[src/rtl/j_pow_graph_if.sv]
// ============================================================================
// Module      : j_pow_graph_if
// Description : Start/argument/end handshake bundle for the j_pow_graph power unit.
// Revision    : 1.0 - initial release
// ============================================================================
`default_nettype none

interface j_pow_graph_if;
  logic        start_in;
  logic        start_valid;
  logic        start_ready;
  logic [31:0] x_din;
  logic        x_valid_in;
  logic        x_ready_out;
  logic [31:0] n_din;
  logic        n_valid_in;
  logic        n_ready_out;
  logic [31:0] end_out;
  logic        end_valid;
  logic        end_ready;

  modport master (
    output start_in, start_valid, x_din, x_valid_in, n_din, n_valid_in, end_ready,
    input  start_ready, x_ready_out, n_ready_out, end_out, end_valid
  );

  modport slave (
    input  start_in, start_valid, x_din, x_valid_in, n_din, n_valid_in, end_ready,
    output start_ready, x_ready_out, n_ready_out, end_out, end_valid
  );
endinterface

`default_nettype wire

[src/rtl/j_pow_graph.sv]
// ============================================================================
// Module      : j_pow_graph
// Description : end_out = x^n (low 32 bits) by repeated multiplication.
//               Optional macro JPOW_ARG_HANDSHAKE_EN gates accept on x/n valid.
// Revision    : 1.0 - initial release
// ============================================================================
`default_nettype none

module j_pow_graph (
  input  wire           clk,
  input  wire           rst,
  j_pow_graph_if.slave  bus
);

  typedef enum logic [1:0] {
    S_IDLE = 2'd0,
    S_LOOP = 2'd1,
    S_DONE = 2'd2
  } state_t;

  state_t             r_state;
  logic        [31:0] r_xr;
  logic signed [31:0] r_nr;
  logic        [31:0] r_acc;
  logic               r_start_ready;
  logic               r_end_valid;
  logic        [31:0] r_end_out;

  logic               w_args_ok;
  logic               w_accept;

`ifdef JPOW_ARG_HANDSHAKE_EN
  assign w_args_ok = bus.x_valid_in & bus.n_valid_in;
`else
  logic w_unused_arg_valid;
  assign w_unused_arg_valid = bus.x_valid_in & bus.n_valid_in;
  assign w_args_ok          = 1'b1;
`endif

  assign w_accept = (r_state == S_IDLE) & bus.start_valid & bus.start_in & w_args_ok;

  // Outputs are registered and state-decoded so end_valid never glitches.
  always_ff @(posedge clk or negedge rst) begin
    if (!rst) begin
      r_state       <= S_IDLE;
      r_xr          <= 32'd0;
      r_nr          <= 32'sd0;
      r_acc         <= 32'd0;
      r_start_ready <= 1'b1;
      r_end_valid   <= 1'b0;
      r_end_out     <= 32'd0;
    end else begin
      case (r_state)
        S_IDLE: begin
          if (w_accept) begin
            r_xr          <= bus.x_din;
            r_nr          <= $signed(bus.n_din);
            r_acc         <= 32'd1;
            r_start_ready <= 1'b0;
            r_state       <= S_LOOP;
          end
        end
        S_LOOP: begin
          if (r_nr > 32'sd0) begin
            r_acc <= r_acc * r_xr;
            r_nr  <= r_nr - 32'sd1;
          end else begin
            r_end_valid <= 1'b1;
            r_end_out   <= r_acc;
            r_state     <= S_DONE;
          end
        end
        S_DONE: begin
          if (bus.end_ready) begin
            r_end_valid   <= 1'b0;
            r_end_out     <= 32'd0;
            r_start_ready <= 1'b1;
            r_state       <= S_IDLE;
          end
        end
        default: begin
          r_end_valid   <= 1'b0;
          r_end_out     <= 32'd0;
          r_start_ready <= 1'b1;
          r_state       <= S_IDLE;
        end
      endcase
    end
  end

  assign bus.start_ready = r_start_ready;
  assign bus.x_ready_out = r_start_ready;
  assign bus.n_ready_out = r_start_ready;
  assign bus.end_valid   = r_end_valid;
  assign bus.end_out     = r_end_out;

endmodule

`default_nettype wire

[src/flat_wrapper.sv]
// flat-port wrapper written by rule: the top's interface ports become plain ports
module j_pow_graph_flat 
  (clk, rst, bus_start_in, bus_start_valid, bus_x_din, bus_x_valid_in, bus_n_din, bus_n_valid_in, bus_end_ready, bus_start_ready, bus_x_ready_out, bus_n_ready_out, bus_end_out, bus_end_valid);
  j_pow_graph_if bus_i ();
  input  wire clk;
  input  wire rst;
  input wire logic [$bits(bus_i.start_in)-1:0] bus_start_in;
  input wire logic [$bits(bus_i.start_valid)-1:0] bus_start_valid;
  input wire logic [$bits(bus_i.x_din)-1:0] bus_x_din;
  input wire logic [$bits(bus_i.x_valid_in)-1:0] bus_x_valid_in;
  input wire logic [$bits(bus_i.n_din)-1:0] bus_n_din;
  input wire logic [$bits(bus_i.n_valid_in)-1:0] bus_n_valid_in;
  input wire logic [$bits(bus_i.end_ready)-1:0] bus_end_ready;
  output wire logic [$bits(bus_i.start_ready)-1:0] bus_start_ready;
  output wire logic [$bits(bus_i.x_ready_out)-1:0] bus_x_ready_out;
  output wire logic [$bits(bus_i.n_ready_out)-1:0] bus_n_ready_out;
  output wire logic [$bits(bus_i.end_out)-1:0] bus_end_out;
  output wire logic [$bits(bus_i.end_valid)-1:0] bus_end_valid;
  assign bus_i.start_in = bus_start_in;
  assign bus_i.start_valid = bus_start_valid;
  assign bus_i.x_din = bus_x_din;
  assign bus_i.x_valid_in = bus_x_valid_in;
  assign bus_i.n_din = bus_n_din;
  assign bus_i.n_valid_in = bus_n_valid_in;
  assign bus_i.end_ready = bus_end_ready;
  assign bus_start_ready = bus_i.start_ready;
  assign bus_x_ready_out = bus_i.x_ready_out;
  assign bus_n_ready_out = bus_i.n_ready_out;
  assign bus_end_out = bus_i.end_out;
  assign bus_end_valid = bus_i.end_valid;
  j_pow_graph u_core (.clk(clk), .rst(rst), .bus(bus_i));
endmodule
[config.mk]
export PLATFORM = ihp-sg13g2
export DESIGN_NAME = j_pow_graph_flat
export DESIGN_NICKNAME = d
export VERILOG_FILES = /design/src/rtl/j_pow_graph_if.sv /design/src/rtl/j_pow_graph.sv /design/src/flat_wrapper.sv
export SDC_FILE = /design/constraint.sdc
export NUM_CORES = 1
export LEC_CHECK = 0
export ABC_CLOCK_PERIOD_IN_PS = 5800
export BUFFER_PORTS_ARGS = -buffer_cell sg13g2_buf_4
export CAP_MARGIN = 40
export CORE_ASPECT_RATIO = 0.5
export CORE_MARGIN = 22
export CORE_UTILIZATION = 60
export DETAILED_ROUTE_END_ITERATION = 16
export GPL_TIMING_DRIVEN = 0
export PLACE_DENSITY_LB_ADDON = 0.3
export RECOVER_POWER = 50
export SYNTH_ARGS = -nofsm -noshare
export SYNTH_HDL_FRONTEND = slang
export SYNTH_SLANG_ARGS = --single-unit
[constraint.sdc]
create_clock -name clk -period 5.8 [get_ports clk]
set_clock_uncertainty 0.1 [all_clocks]
set_input_delay 0 -clock clk [delete_from_list [all_inputs] [get_ports clk]]
set_output_delay 0 -clock clk [all_outputs]
set_load 0.01 [all_outputs]
==> metrics, run 1 <==
H-tree levels=5; Worst Path Arrival=~6.3 ns; final wirelength=between 100 and 150 mm; most common cell in the netlist=nand2_1; CP Capture Type=register; fin crit share=106.9%; worst-path fanout max=8; HP Class=input port to register; core area=between 0.07 and 0.08 mm²; Design Area, Final=0.05529 mm²; DR vias=roughly 31000; CTS tree=done; Max Cap Viol=0; TritonCTS Buffers=just under 50; clock root buffer=buf_16; First-pass DRT Iterations=7; post-synthesis xor/xnor area fraction=28.60%; CTS sink cnt=roughly 130; Iteration-0 DRC Markers=between 3000 and 4000; Setup crit start=u_core.r_acc[4]$_DFFE_PN0P_; Hold Violations, Final=0; unrepaired setup endpoints after global routing=true; crit-path most repeated cell=buf_1; Seq/Total Area, Yosys=13.66%; post-synth design cell area=0.04735 mm²; GRT Total Usage=15.62%; Syn Nets=around 4200; Yosys cell types=39; Clk Latency, worst-skew pair=about 0.30 ns; DPL Wire Length=~110 mm; Clock Path Buffers=3; Setup violations, final=3; total gr overflow=0; post-placement cell count=between 4000 and 5000; Startpoint Class=register; reg2reg end=u_core.r_acc[6]$_DFFE_PN0P_; crit path to=u_core.r_acc[6]$_DFFE_PN0P_; yosys warns=1; Wirelength per Cell=slightly below 30 µm; Synth top area share=between 20 and 25%; # Taps=0; mux cell area share after synthesis=roughly 2.0%; FF-to-FF Start=u_core.r_acc[4]$_DFFE_PN0P_; register bit count reported by yosys=approximately 130; status=finished, violations left; largest family of logic cells by synthesized area=simple AND/OR/NAND/NOR gates; instance count on the critical path=between 50 and 60; nets@finish=between 4000 and 5000; Die Span X=roughly 440 µm; failing checks=max-fanout violations, negative setup slack; worst path bufs/invs=47; post-route ant nets=0; Crit path largest cell delay=approximately 0.28 ns; pre-CTS setup slack=-0.8787 ns; Synth area leader=xnor2_1; top cells by count, synth=nand2_1, xnor2_1, o21ai_1; pin count of the biggest net entering global routing=17; Max-slew headroom=a little under nine tenths; vias in the first global route=27790; Worst-path clk slew=about 0.020 ns; Layout area overhead=16.78%; Simple-Gate Fraction of Synth Area=roughly 29%; fill count=about 3700; post-synthesis cell count=4081; initial antenna violation count=0; post-DR vias/cell=~6.7; # port buffers=approximately 100; Worst-Margin Slew=around 0.37 ns; minimum clock period=6.198 ns; Synth Flop Type=dfrbpq_1; Avg Inst Size Synth=11.60 µm²; Reg2Reg Setup Slack=-0.40 ns; FF+latch area=roughly 0.0065 mm²; R2R cell count=between 50 and 60; Initial Utilization=between 60% and 70%; path type of the worst setup path=register to register; top post-synthesis cells by area=xnor2_1, dfrbpq_1, nand2_1, o21ai_1, xor2_1; share of cells above drive strength 1=under 10%; Die Ht=between 200 and 250 µm; Rows=52; Non-Filler Instances=between 4000 and 5000; placed standard-cell area=0.05042 mm²; pins over their fanout limit=1; setup slack after layout=-0.3983 ns; Req. time, crit path=between 5 and 6 ns; Final Wtd Congestion=0.5082; DIE AREA=0.1071 mm²; Ant. Diodes=0; # IOs=107; slowest CP cell=xor2_1; area of the multi-input gates=~0.036 mm²; cell family with most CP delay=buffers and inverters; compound-cell area share of the yosys netlist=between 15 and 20%; DR DRC count=0; Slew Limit Fails=0; Max Freq=about 160 MHz; first-pass GRT wire length=197.2 mm
layer usage:
metal | vias to the layer above | routed length (µm) | track usage [%]
Metal1 | 14580 | - | -
Metal2 | 14120 | 60420 | 37.65
Metal3 | 2440 | 56540 | 23.85
Metal4 | 204 | 20910 | 2.652
Metal5 | - | 1767 | 0.1385
worst min-delay path by stage:
stage / start / endpoint / slack [ns] / cells after the start
3_3_place_gp: bus_x_din[2] / u_core.r_xr[2]$_DFFE_PN0P_ / 0.07 / 3
3_5_place_dp: bus_n_din[13] / u_core.r_nr[13]$_DFFE_PN0P_ / 0.08 / 3
6_report: bus_start_valid / u_core.r_nr[23]$_DFFE_PN0P_ / 0.13 / 6
5_1_grt: bus_start_valid / u_core.r_nr[23]$_DFFE_PN0P_ / 0.11 / 6
2_1_floorplan: rst / u_core.bus.end_out[0]$_DFFE_PN0P_ / -0.004 / 0
4_1_cts: bus_start_valid / u_core.r_nr[23]$_DFFE_PN0P_ / 0.09 / 6
cell families after synthesis:
logic type,Yosys count
AND/OR/NAND/NOR,1692
AO/OA/AOI/OAI,797
flip-flops,132
buffers and inverters,474
XOR/XNOR,933
multiplexers,53
layout by cell type, fill, tap and decap left out, types with 62 or more instances in the layout:
master,instances
nand2_1,737
xnor2_1,723
buf_1,513
o21ai_1,377
nor2_1,280
xor2_1,210
a21oi_1,207
inv_1,138
buf_4,133
dfrbpq_1,130
and2_1,119
or2_1,114
buf_2,110
a22oi_1,106
nand2b_1,89
nand3_1,82
a21o_1,68
dlygate4sd3_1,65
nand4_1,64
nor2b_1,62
per-stage QoR:
stage / util (%) / hold WS [ns] / TNS (ns)
floorplan: - / -0.004433 / 0
global placement: 62.62 / 0.06557 / 0
detailed placement: 64.62 / 0.08031 / -4.370
CTS: 69.14 / 0.09329 / 0
global route: 70.87 / 0.1099 / -1.670
finish: 70.87 / 0.1348 / -0.5154
flip-flops by register name, summed over array words and instances, names as in the netlist:
signal,flops
u_core.bus.end_out,32
u_core.bus.end_valid,1
u_core.bus.n_ready_out,1
u_core.r_acc,32
u_core.r_nr,32
u_core.r_state,2
u_core.r_xr,32
worst min-delay path: stages:
cell and delay [ns]:
buf_4 0.06, and3_1 0.07, buf_2 0.12, mux2_1 0.13, nor2_1 0.07, nor2_1 0.04
area by class of cell:
| type | count | area share [%] |
|---|---|---|
| multi-input cells | 3475 | 65.80 |
| flip-flops and latches | 132 | 11.70 |
| repair buffers | 560 | 10.04 |
| plain buffers | 335 | 7.052 |
| clock buffers | 49 | 4.020 |
| inverters | 136 | 1.345 |
| clock inverters | 4 | 0.03938 |
what timing repair did:
action | in CTS | in global routing
gates resized for setup | 25 | 86
setup buffers | 20 | 156
endpoints found under the setup margin | 9 | 7
endpoints found under the hold margin | 66 | 0
hold buffers | 65 | 0
gates cloned | 0 | 0
pin swaps | 8 | 69
Power of run 1 is left out: the tool's default activity adds up to more than one toggle a clock period on the data nets, which glitch-free logic cannot reach.
==> run 2, diff against run 1 <==
Settings changed: PLACE_DENSITY set to 0.84, PLACE_DENSITY_LB_ADDON 0.3 to not set.
==> run 2 against run 1 <==
Effect of this change:
- the run still ends with max-fanout violations, negative setup slack unresolved
- first-iteration DRC count increased by 6.2%
- largest cell class unchanged
- clock-buffer cell count did not move
- fmax up 6.2%
- global-route usage increased by 0.60 points
- critical path depth decreased by 21
- via count increased by 0.33%
- sequential share of layout area rose by 0.098 points
- non-clock buffer count shrank 56
- setup slack gained 0.36 ns
- highest routed layer unchanged
- register-to-register slack better by 0.36 ns
- sequential cell count is the same
- worst hold slack improved by 0.018 ns
==> metrics, run 2 (synthesis results as in run 1) <==
min-delay src=bus_start_valid (unchanged); Reg2Reg Setup Slack=-0.03 ns (was -0.40 ns); Clock Path Buffers=3 (unchanged); H-tree levels=5 (unchanged); DPL Wire Length=105.1 mm (was 105.5 mm); fill count=3673 (was 3733); minimum clock period=5.835 ns (was 6.198 ns); post-DR vias/cell=6.783 (was 6.680); clock root buffer=buf_16 (unchanged); worst-path fanout max=8 (unchanged); share of cells above drive strength 1=8.910% (was 8.506%); Max-slew headroom=83.26% (was 85.28%); commonest non-fill, non-tap cell in the layout=nand2_1 (unchanged); Wirelength per Cell=30.38 µm (was 29.77 µm); TritonCTS Buffers=49 (unchanged); first-pass GRT wire length=204.2 mm (was 197.2 mm); Crit path largest cell delay=0.25 ns (was 0.28 ns); Hold Path End=u_core.r_nr[9]$_DFFE_PN0P_ (was u_core.r_nr[23]$_DFFE_PN0P_); nets@finish=4704 (was 4760); Req. time, crit path=5.89 ns (was 5.88 ns); Startpoint Class=register (unchanged); reg2reg end=u_core.r_acc[31]$_DFFE_PN0P_ (was u_core.r_acc[6]$_DFFE_PN0P_); Max Freq=171.4 MHz (was 161.3 MHz); Ant. Diodes=0 (unchanged); status=finished, violations left (unchanged); Slew Limit Fails=0 (unchanged); post-route ant nets=0 (unchanged); Setup violations, final=2 (was 3); Initial Utilization=60.69% (unchanged); slowest CP cell=a221oi_1 (was xor2_1); failing checks=max-fanout violations, negative setup slack (unchanged); Hold Violations, Final=0 (unchanged); R2R cell count=38 (was 59); GRT Total Usage=16.22% (was 15.62%); First-pass DRT Iterations=5 (was 7); Final Wtd Congestion=0.5062 (was 0.5082); unrepaired setup endpoints after global routing=true (unchanged); pins over their fanout limit=1 (unchanged); DIE AREA=0.1071 mm² (unchanged); setup TNS=-0.03753 ns (was -0.5154 ns); Rows=52 (unchanged); Iteration-0 DRC Markers=3269 (was 3077); Die Span X=441.3 µm (unchanged); CP Capture Type=register (unchanged); # port buffers=104 (unchanged); DR vias=31440 (was 31340); Worst-Margin Slew=0.4196 ns (was 0.3692 ns); DR DRC count=0 (unchanged); Layout area overhead=15.87% (was 16.78%); # IOs=107 (unchanged); Clk Latency, worst-skew pair=0.32 ns (was 0.30 ns); fin crit share=100.6% (was 106.9%); HP Class=input port to register (unchanged); Die Ht=242.6 µm (unchanged); FF+latch area=0.006474 mm² (was 0.006470 mm²); Worst-path clk slew=0.02 ns (about the same); final wirelength=140.8 mm (was 139.6 mm); path type of the worst setup path=register to register (unchanged); initial antenna violation count=0 (unchanged); Setup crit start=u_core.r_acc[7]$_DFFE_PN0P_ (was u_core.r_acc[4]$_DFFE_PN0P_); pin count of the biggest net entering global routing=17 (unchanged); vias in the first global route=28200 (was 27790); setup slack after layout=-0.03466 ns (was -0.3983 ns); most frequent cells in the layout=nand2_1, xnor2_1, buf_1 (unchanged); area of the multi-input gates=0.03638 mm² (about the same); # Taps=0 (unchanged); total gr overflow=0 (unchanged); core area=0.07803 mm² (unchanged); CTS sink cnt=132 (unchanged); FF-to-FF Start=u_core.r_acc[7]$_DFFE_PN0P_ (was u_core.r_acc[4]$_DFFE_PN0P_); Max Cap Viol=0 (unchanged); Worst Path Arrival=5.93 ns (was 6.27 ns); CTS tree=done (unchanged); hold path depth=6 (unchanged)
run 2: worst max path at each step:
stage / end / slack [ns] / cells past startpoint
after floorplan: u_core.r_acc[31]$_DFFE_PN0P_ / 1.42 / 33
after global placement: u_core.r_acc[31]$_DFFE_PN0P_ / 0.51 / 32
after detailed placement: u_core.r_acc[30]$_DFFE_PN0P_ / -0.90 / 41
after CTS: u_core.r_acc[31]$_DFFE_PN0P_ / 0.002 / 38
after global routing: u_core.r_acc[21]$_DFFE_PN0P_ / -0.27 / 53
final: u_core.r_acc[31]$_DFFE_PN0P_ / -0.03 / 38
run 2: worst max-delay path: cells and delay by family (launching register included):
| kind | cells | cell delay (ns) |
|---|---|---|
| buf+inv | 12 | 1.48 |
| simple gates | 6 | 0.97 |
| mux | 1 | 0.16 |
| xor+xnor | 10 | 1.59 |
| flops | 1 | 0.20 |
| compound gates | 9 | 1.23 |
run 2: per-layer routing:
layer   routed length, µm  track usage (%)
Metal3              56300            23.88
Metal5               1757           0.3115
Metal4              22180            4.297
Metal2              60580            38.50
run 2: cell type report:
cell class                 instances  area share (%)
inverter                         136           1.356
multi-input combinational       3475           66.30
clock inverter                     4         0.03968
timing repair buffer             501           9.332
buffer                           338           7.120
sequential                       132           11.80
clock buffer                      49           4.051
run 2: timing repair:
| action | CTS | global route |
|---|---|---|
| pin swaps | 15 | 79 |
| setup buffers | 36 | 81 |
| endpoints found under the hold margin | 66 | 0 |
| gates resized for setup | 27 | 104 |
| hold buffers | 65 | 0 |
| endpoints found under the setup margin | 9 | 11 |
run 2: per-stage QoR:
stage               setup WS (ns)  utilization [%]  instances  hold slack (ns)  instance area [µm²]
floorplan                   1.417                -       4081        -0.004433                47350
global placement           0.5098            62.62       4185          0.07523                48860
detailed placement        -0.8977            64.62       4400          0.07230                50420
CTS                      0.002252            69.30       4554          0.06977                54070
global route              -0.2740            70.32       4635          0.06922                54870
finish                   -0.03466            70.32       4635           0.1523                54870
Power of run 2 is left out for the same reason.
==> run 3, diff against run 2 <==
Settings changed: CORE_UTILIZATION 60 to 50, PLACE_DENSITY 0.84 to 0.73.
==> run 3 against run 2 <==
Effect of this change:
- the flow finishes with violations (max-fanout violations)
- global-route usage fell by 2.9 points
- worst hold slack got worse by 0.023 ns
- sequential share of layout area is essentially flat
- fmax increased by 5.1%
- wire length decreased by 5.2%
- non-clock buffer count grew 8
- sequential cell count did not move
- core utilization decreased by 12 points
- setup slack better by 0.28 ns
- critical path depth up 7
==> metrics, run 3 (synthesis results as in run 1) <==
status=finished, violations left (unchanged); failing checks=max-fanout violations (was max-fanout violations, negative setup slack); minimum clock period=5.551 ns (was 5.835 ns); DR WL Metal3=57.15 mm (was 56.30 mm); min-delay src=bus_start_valid (unchanged); clock root buffer=buf_16 (unchanged); Iteration-0 DRC Markers=2175 (was 3269); crit-path most repeated cell=buf_1; # Taps=0 (unchanged); total gr overflow=0 (unchanged); FF+latch area=0.006472 mm² (was 0.006474 mm²); core area=0.09370 mm² (was 0.07803 mm²); Ant. Diodes=0 (unchanged); Req. time, crit path=5.88 ns (was 5.89 ns); Startpoint Class=register (unchanged); Metal3 Use GR=21.00% (was 23.88%); hold path depth=6 (unchanged); reg2reg end=u_core.r_acc[24]$_DFFE_PN0P_ (was u_core.r_acc[31]$_DFFE_PN0P_); post-route ant nets=0 (unchanged); R2R cell count=45 (was 38); Max Freq=180.1 MHz (was 171.4 MHz); DPL Wire Length=107.7 mm (was 105.1 mm); Rows=57 (was 52); First-pass DRT Iterations=5 (unchanged); Hold Path End=u_core.r_nr[23]$_DFFE_PN0P_ (was u_core.r_nr[9]$_DFFE_PN0P_); DR vias=29720 (was 31440); Setup violations, final=0 (was 2); WL Metal4=13.79 mm (was 22.18 mm); commonest non-fill, non-tap cell in the layout=nand2_1 (unchanged); path type of the worst setup path=register to register (unchanged); Clock Path Buffers=3 (unchanged); Die Span X=479.2 µm (was 441.3 µm); GRT Total Usage=13.36% (was 16.22%); DRT Metal2 WL=62.24 mm (was 60.58 mm); pre-CTS setup slack=-0.8753 ns (was -0.8977 ns); CTS sink cnt=132 (unchanged); Worst Path Arrival=5.63 ns (was 5.93 ns); Max-slew headroom=84.01% (was 83.26%); share of cells above drive strength 1=8.960% (was 8.910%); HP Class=input port to register (unchanged); Wirelength per Cell=28.76 µm (was 30.38 µm); first-pass GRT wire length=196.9 mm (was 204.2 mm); TritonCTS Buffers=49 (unchanged); fin crit share=95.72% (was 100.6%); worst-path fanout max=8 (unchanged); GR Util Metal4=2.019% (was 4.297%); slowest CP cell=dfrbpq_1 (was a221oi_1); H-tree levels=5 (unchanged); most frequent cells in the layout=nand2_1, xnor2_1, buf_1 (unchanged); post-DR vias/cell=6.400 (was 6.783); # IOs=107 (unchanged); pin count of the biggest net entering global routing=17 (unchanged); DIE AREA=0.1254 mm² (was 0.1071 mm²); DR DRC count=0 (unchanged); CP Capture Type=register (unchanged); Clk Latency, worst-skew pair=0.31 ns (was 0.32 ns); vias in the first global route=27530 (was 28200); pins over their fanout limit=1 (unchanged); placed standard-cell area=0.05043 mm² (was 0.05042 mm²); # port buffers=104 (unchanged); FF-to-FF Start=u_core.r_xr[4]$_DFFE_PN0P_ (was u_core.r_acc[7]$_DFFE_PN0P_); Top Usage Layer GRT=Metal2 (unchanged); Worst-path clk slew=0.02 ns (about the same); Slew Limit Fails=0 (unchanged); Die Ht=261.6 µm (was 242.6 µm); fill count=5217 (was 3673); post-layout util=58.69% (was 70.32%); Design Area, Final=0.05499 mm² (was 0.05487 mm²); Reg2Reg Setup Slack=0.25 ns (was -0.03 ns); nets@finish=4712 (was 4704); GR Layer Usage Metal2=31.66% (was 38.50%); Hold Violations, Final=0 (unchanged); area of the multi-input gates=0.03637 mm² (was 0.03638 mm²); Crit path largest cell delay=0.23 ns (was 0.25 ns); Initial Utilization=50.53% (was 60.69%); CTS tree=done (unchanged); setup slack after layout=0.2485 ns (was -0.03466 ns); Max Cap Viol=0 (unchanged); initial antenna violation count=0 (unchanged); setup TNS=0 ns (was -0.03753 ns); final wirelength=133.5 mm (was 140.8 mm); Final Wtd Congestion=0.4921 (was 0.5062); Worst-Margin Slew=0.4008 ns (was 0.4196 ns); Layout area overhead=16.14% (was 15.87%)
[run 3: cell count changes in the layout (fill, tap and decap cells not counted), moves of 4 or more]
| cell | delta |
|---|---|
| nand2_2 | -4 |
| buf_8 | +5 |
| nand2_1 | +4 |
| buf_2 | +8 |
| dlygate4sd2_1 | +5 |
| buf_4 | -8 |
[run 3: final cells by class]
class	count	area share (%)
clock inverter	4	0.03959
multi-input combinational	3475	66.14
timing repair buffer	510	9.541
clock buffer	49	4.042
inverter	136	1.356
buffer	337	7.113
sequential	132	11.77
[run 3: worst max-delay path by stage]
stage	from	end	slack (ns)	cells after the start
floorplan	u_core.r_acc[0]$_DFFE_PN0P_	u_core.r_acc[31]$_DFFE_PN0P_	1.42	33
global placement	u_core.r_xr[1]$_DFFE_PN0P_	u_core.r_acc[31]$_DFFE_PN0P_	0.40	32
detailed placement	u_core.r_xr[3]$_DFFE_PN0P_	u_core.r_acc[31]$_DFFE_PN0P_	-0.88	40
CTS	u_core.r_xr[3]$_DFFE_PN0P_	u_core.r_acc[31]$_DFFE_PN0P_	0.005	39
global route	u_core.r_xr[2]$_DFFE_PN0P_	u_core.r_acc[29]$_DFFE_PN0P_	-0.11	39
finish	u_core.r_xr[4]$_DFFE_PN0P_	u_core.r_acc[24]$_DFFE_PN0P_	0.25	45
[run 3: routing by layer]
metal / vias up / part of all wire, %
Metal1: 14460 / -
Metal2: 13600 / 47
Metal3: 1625 / 43
Metal4: 33 / 10
Metal5: - / 0.26
[run 3: through the flow]
stage / hold slack, ns / instances
2_1_floorplan: -0.004433 / 4081
3_3_place_gp: 0.07001 / 4185
3_5_place_dp: 0.07893 / 4401
4_1_cts: 0.03713 / 4556
5_1_grt: 0.05911 / 4643
6_report: 0.1292 / 4643
[run 3: critical path: cells and delay by family, from the launching register on]
family                    cells  cell delay, ns
buffers and inverters        22            1.95
AOI/OAI and AO/OA             8            0.93
and+or+nand+nor               8            1.07
xor gates and xnor gates      7            1.17
DFF                           1            0.23
[run 3: what timing repair did]
| action | 4_1_cts | 5_1_grt |
|---|---|---|
| endpoints found under the setup margin | 9 | 9 |
| setup buffers | 37 | 89 |
| pin swaps | 15 | 92 |
| endpoints found under the hold margin | 66 | 0 |
| resized for setup | 29 | 93 |
| hold buffers | 65 | 0 |
Power of run 3 is left out for the same reason.
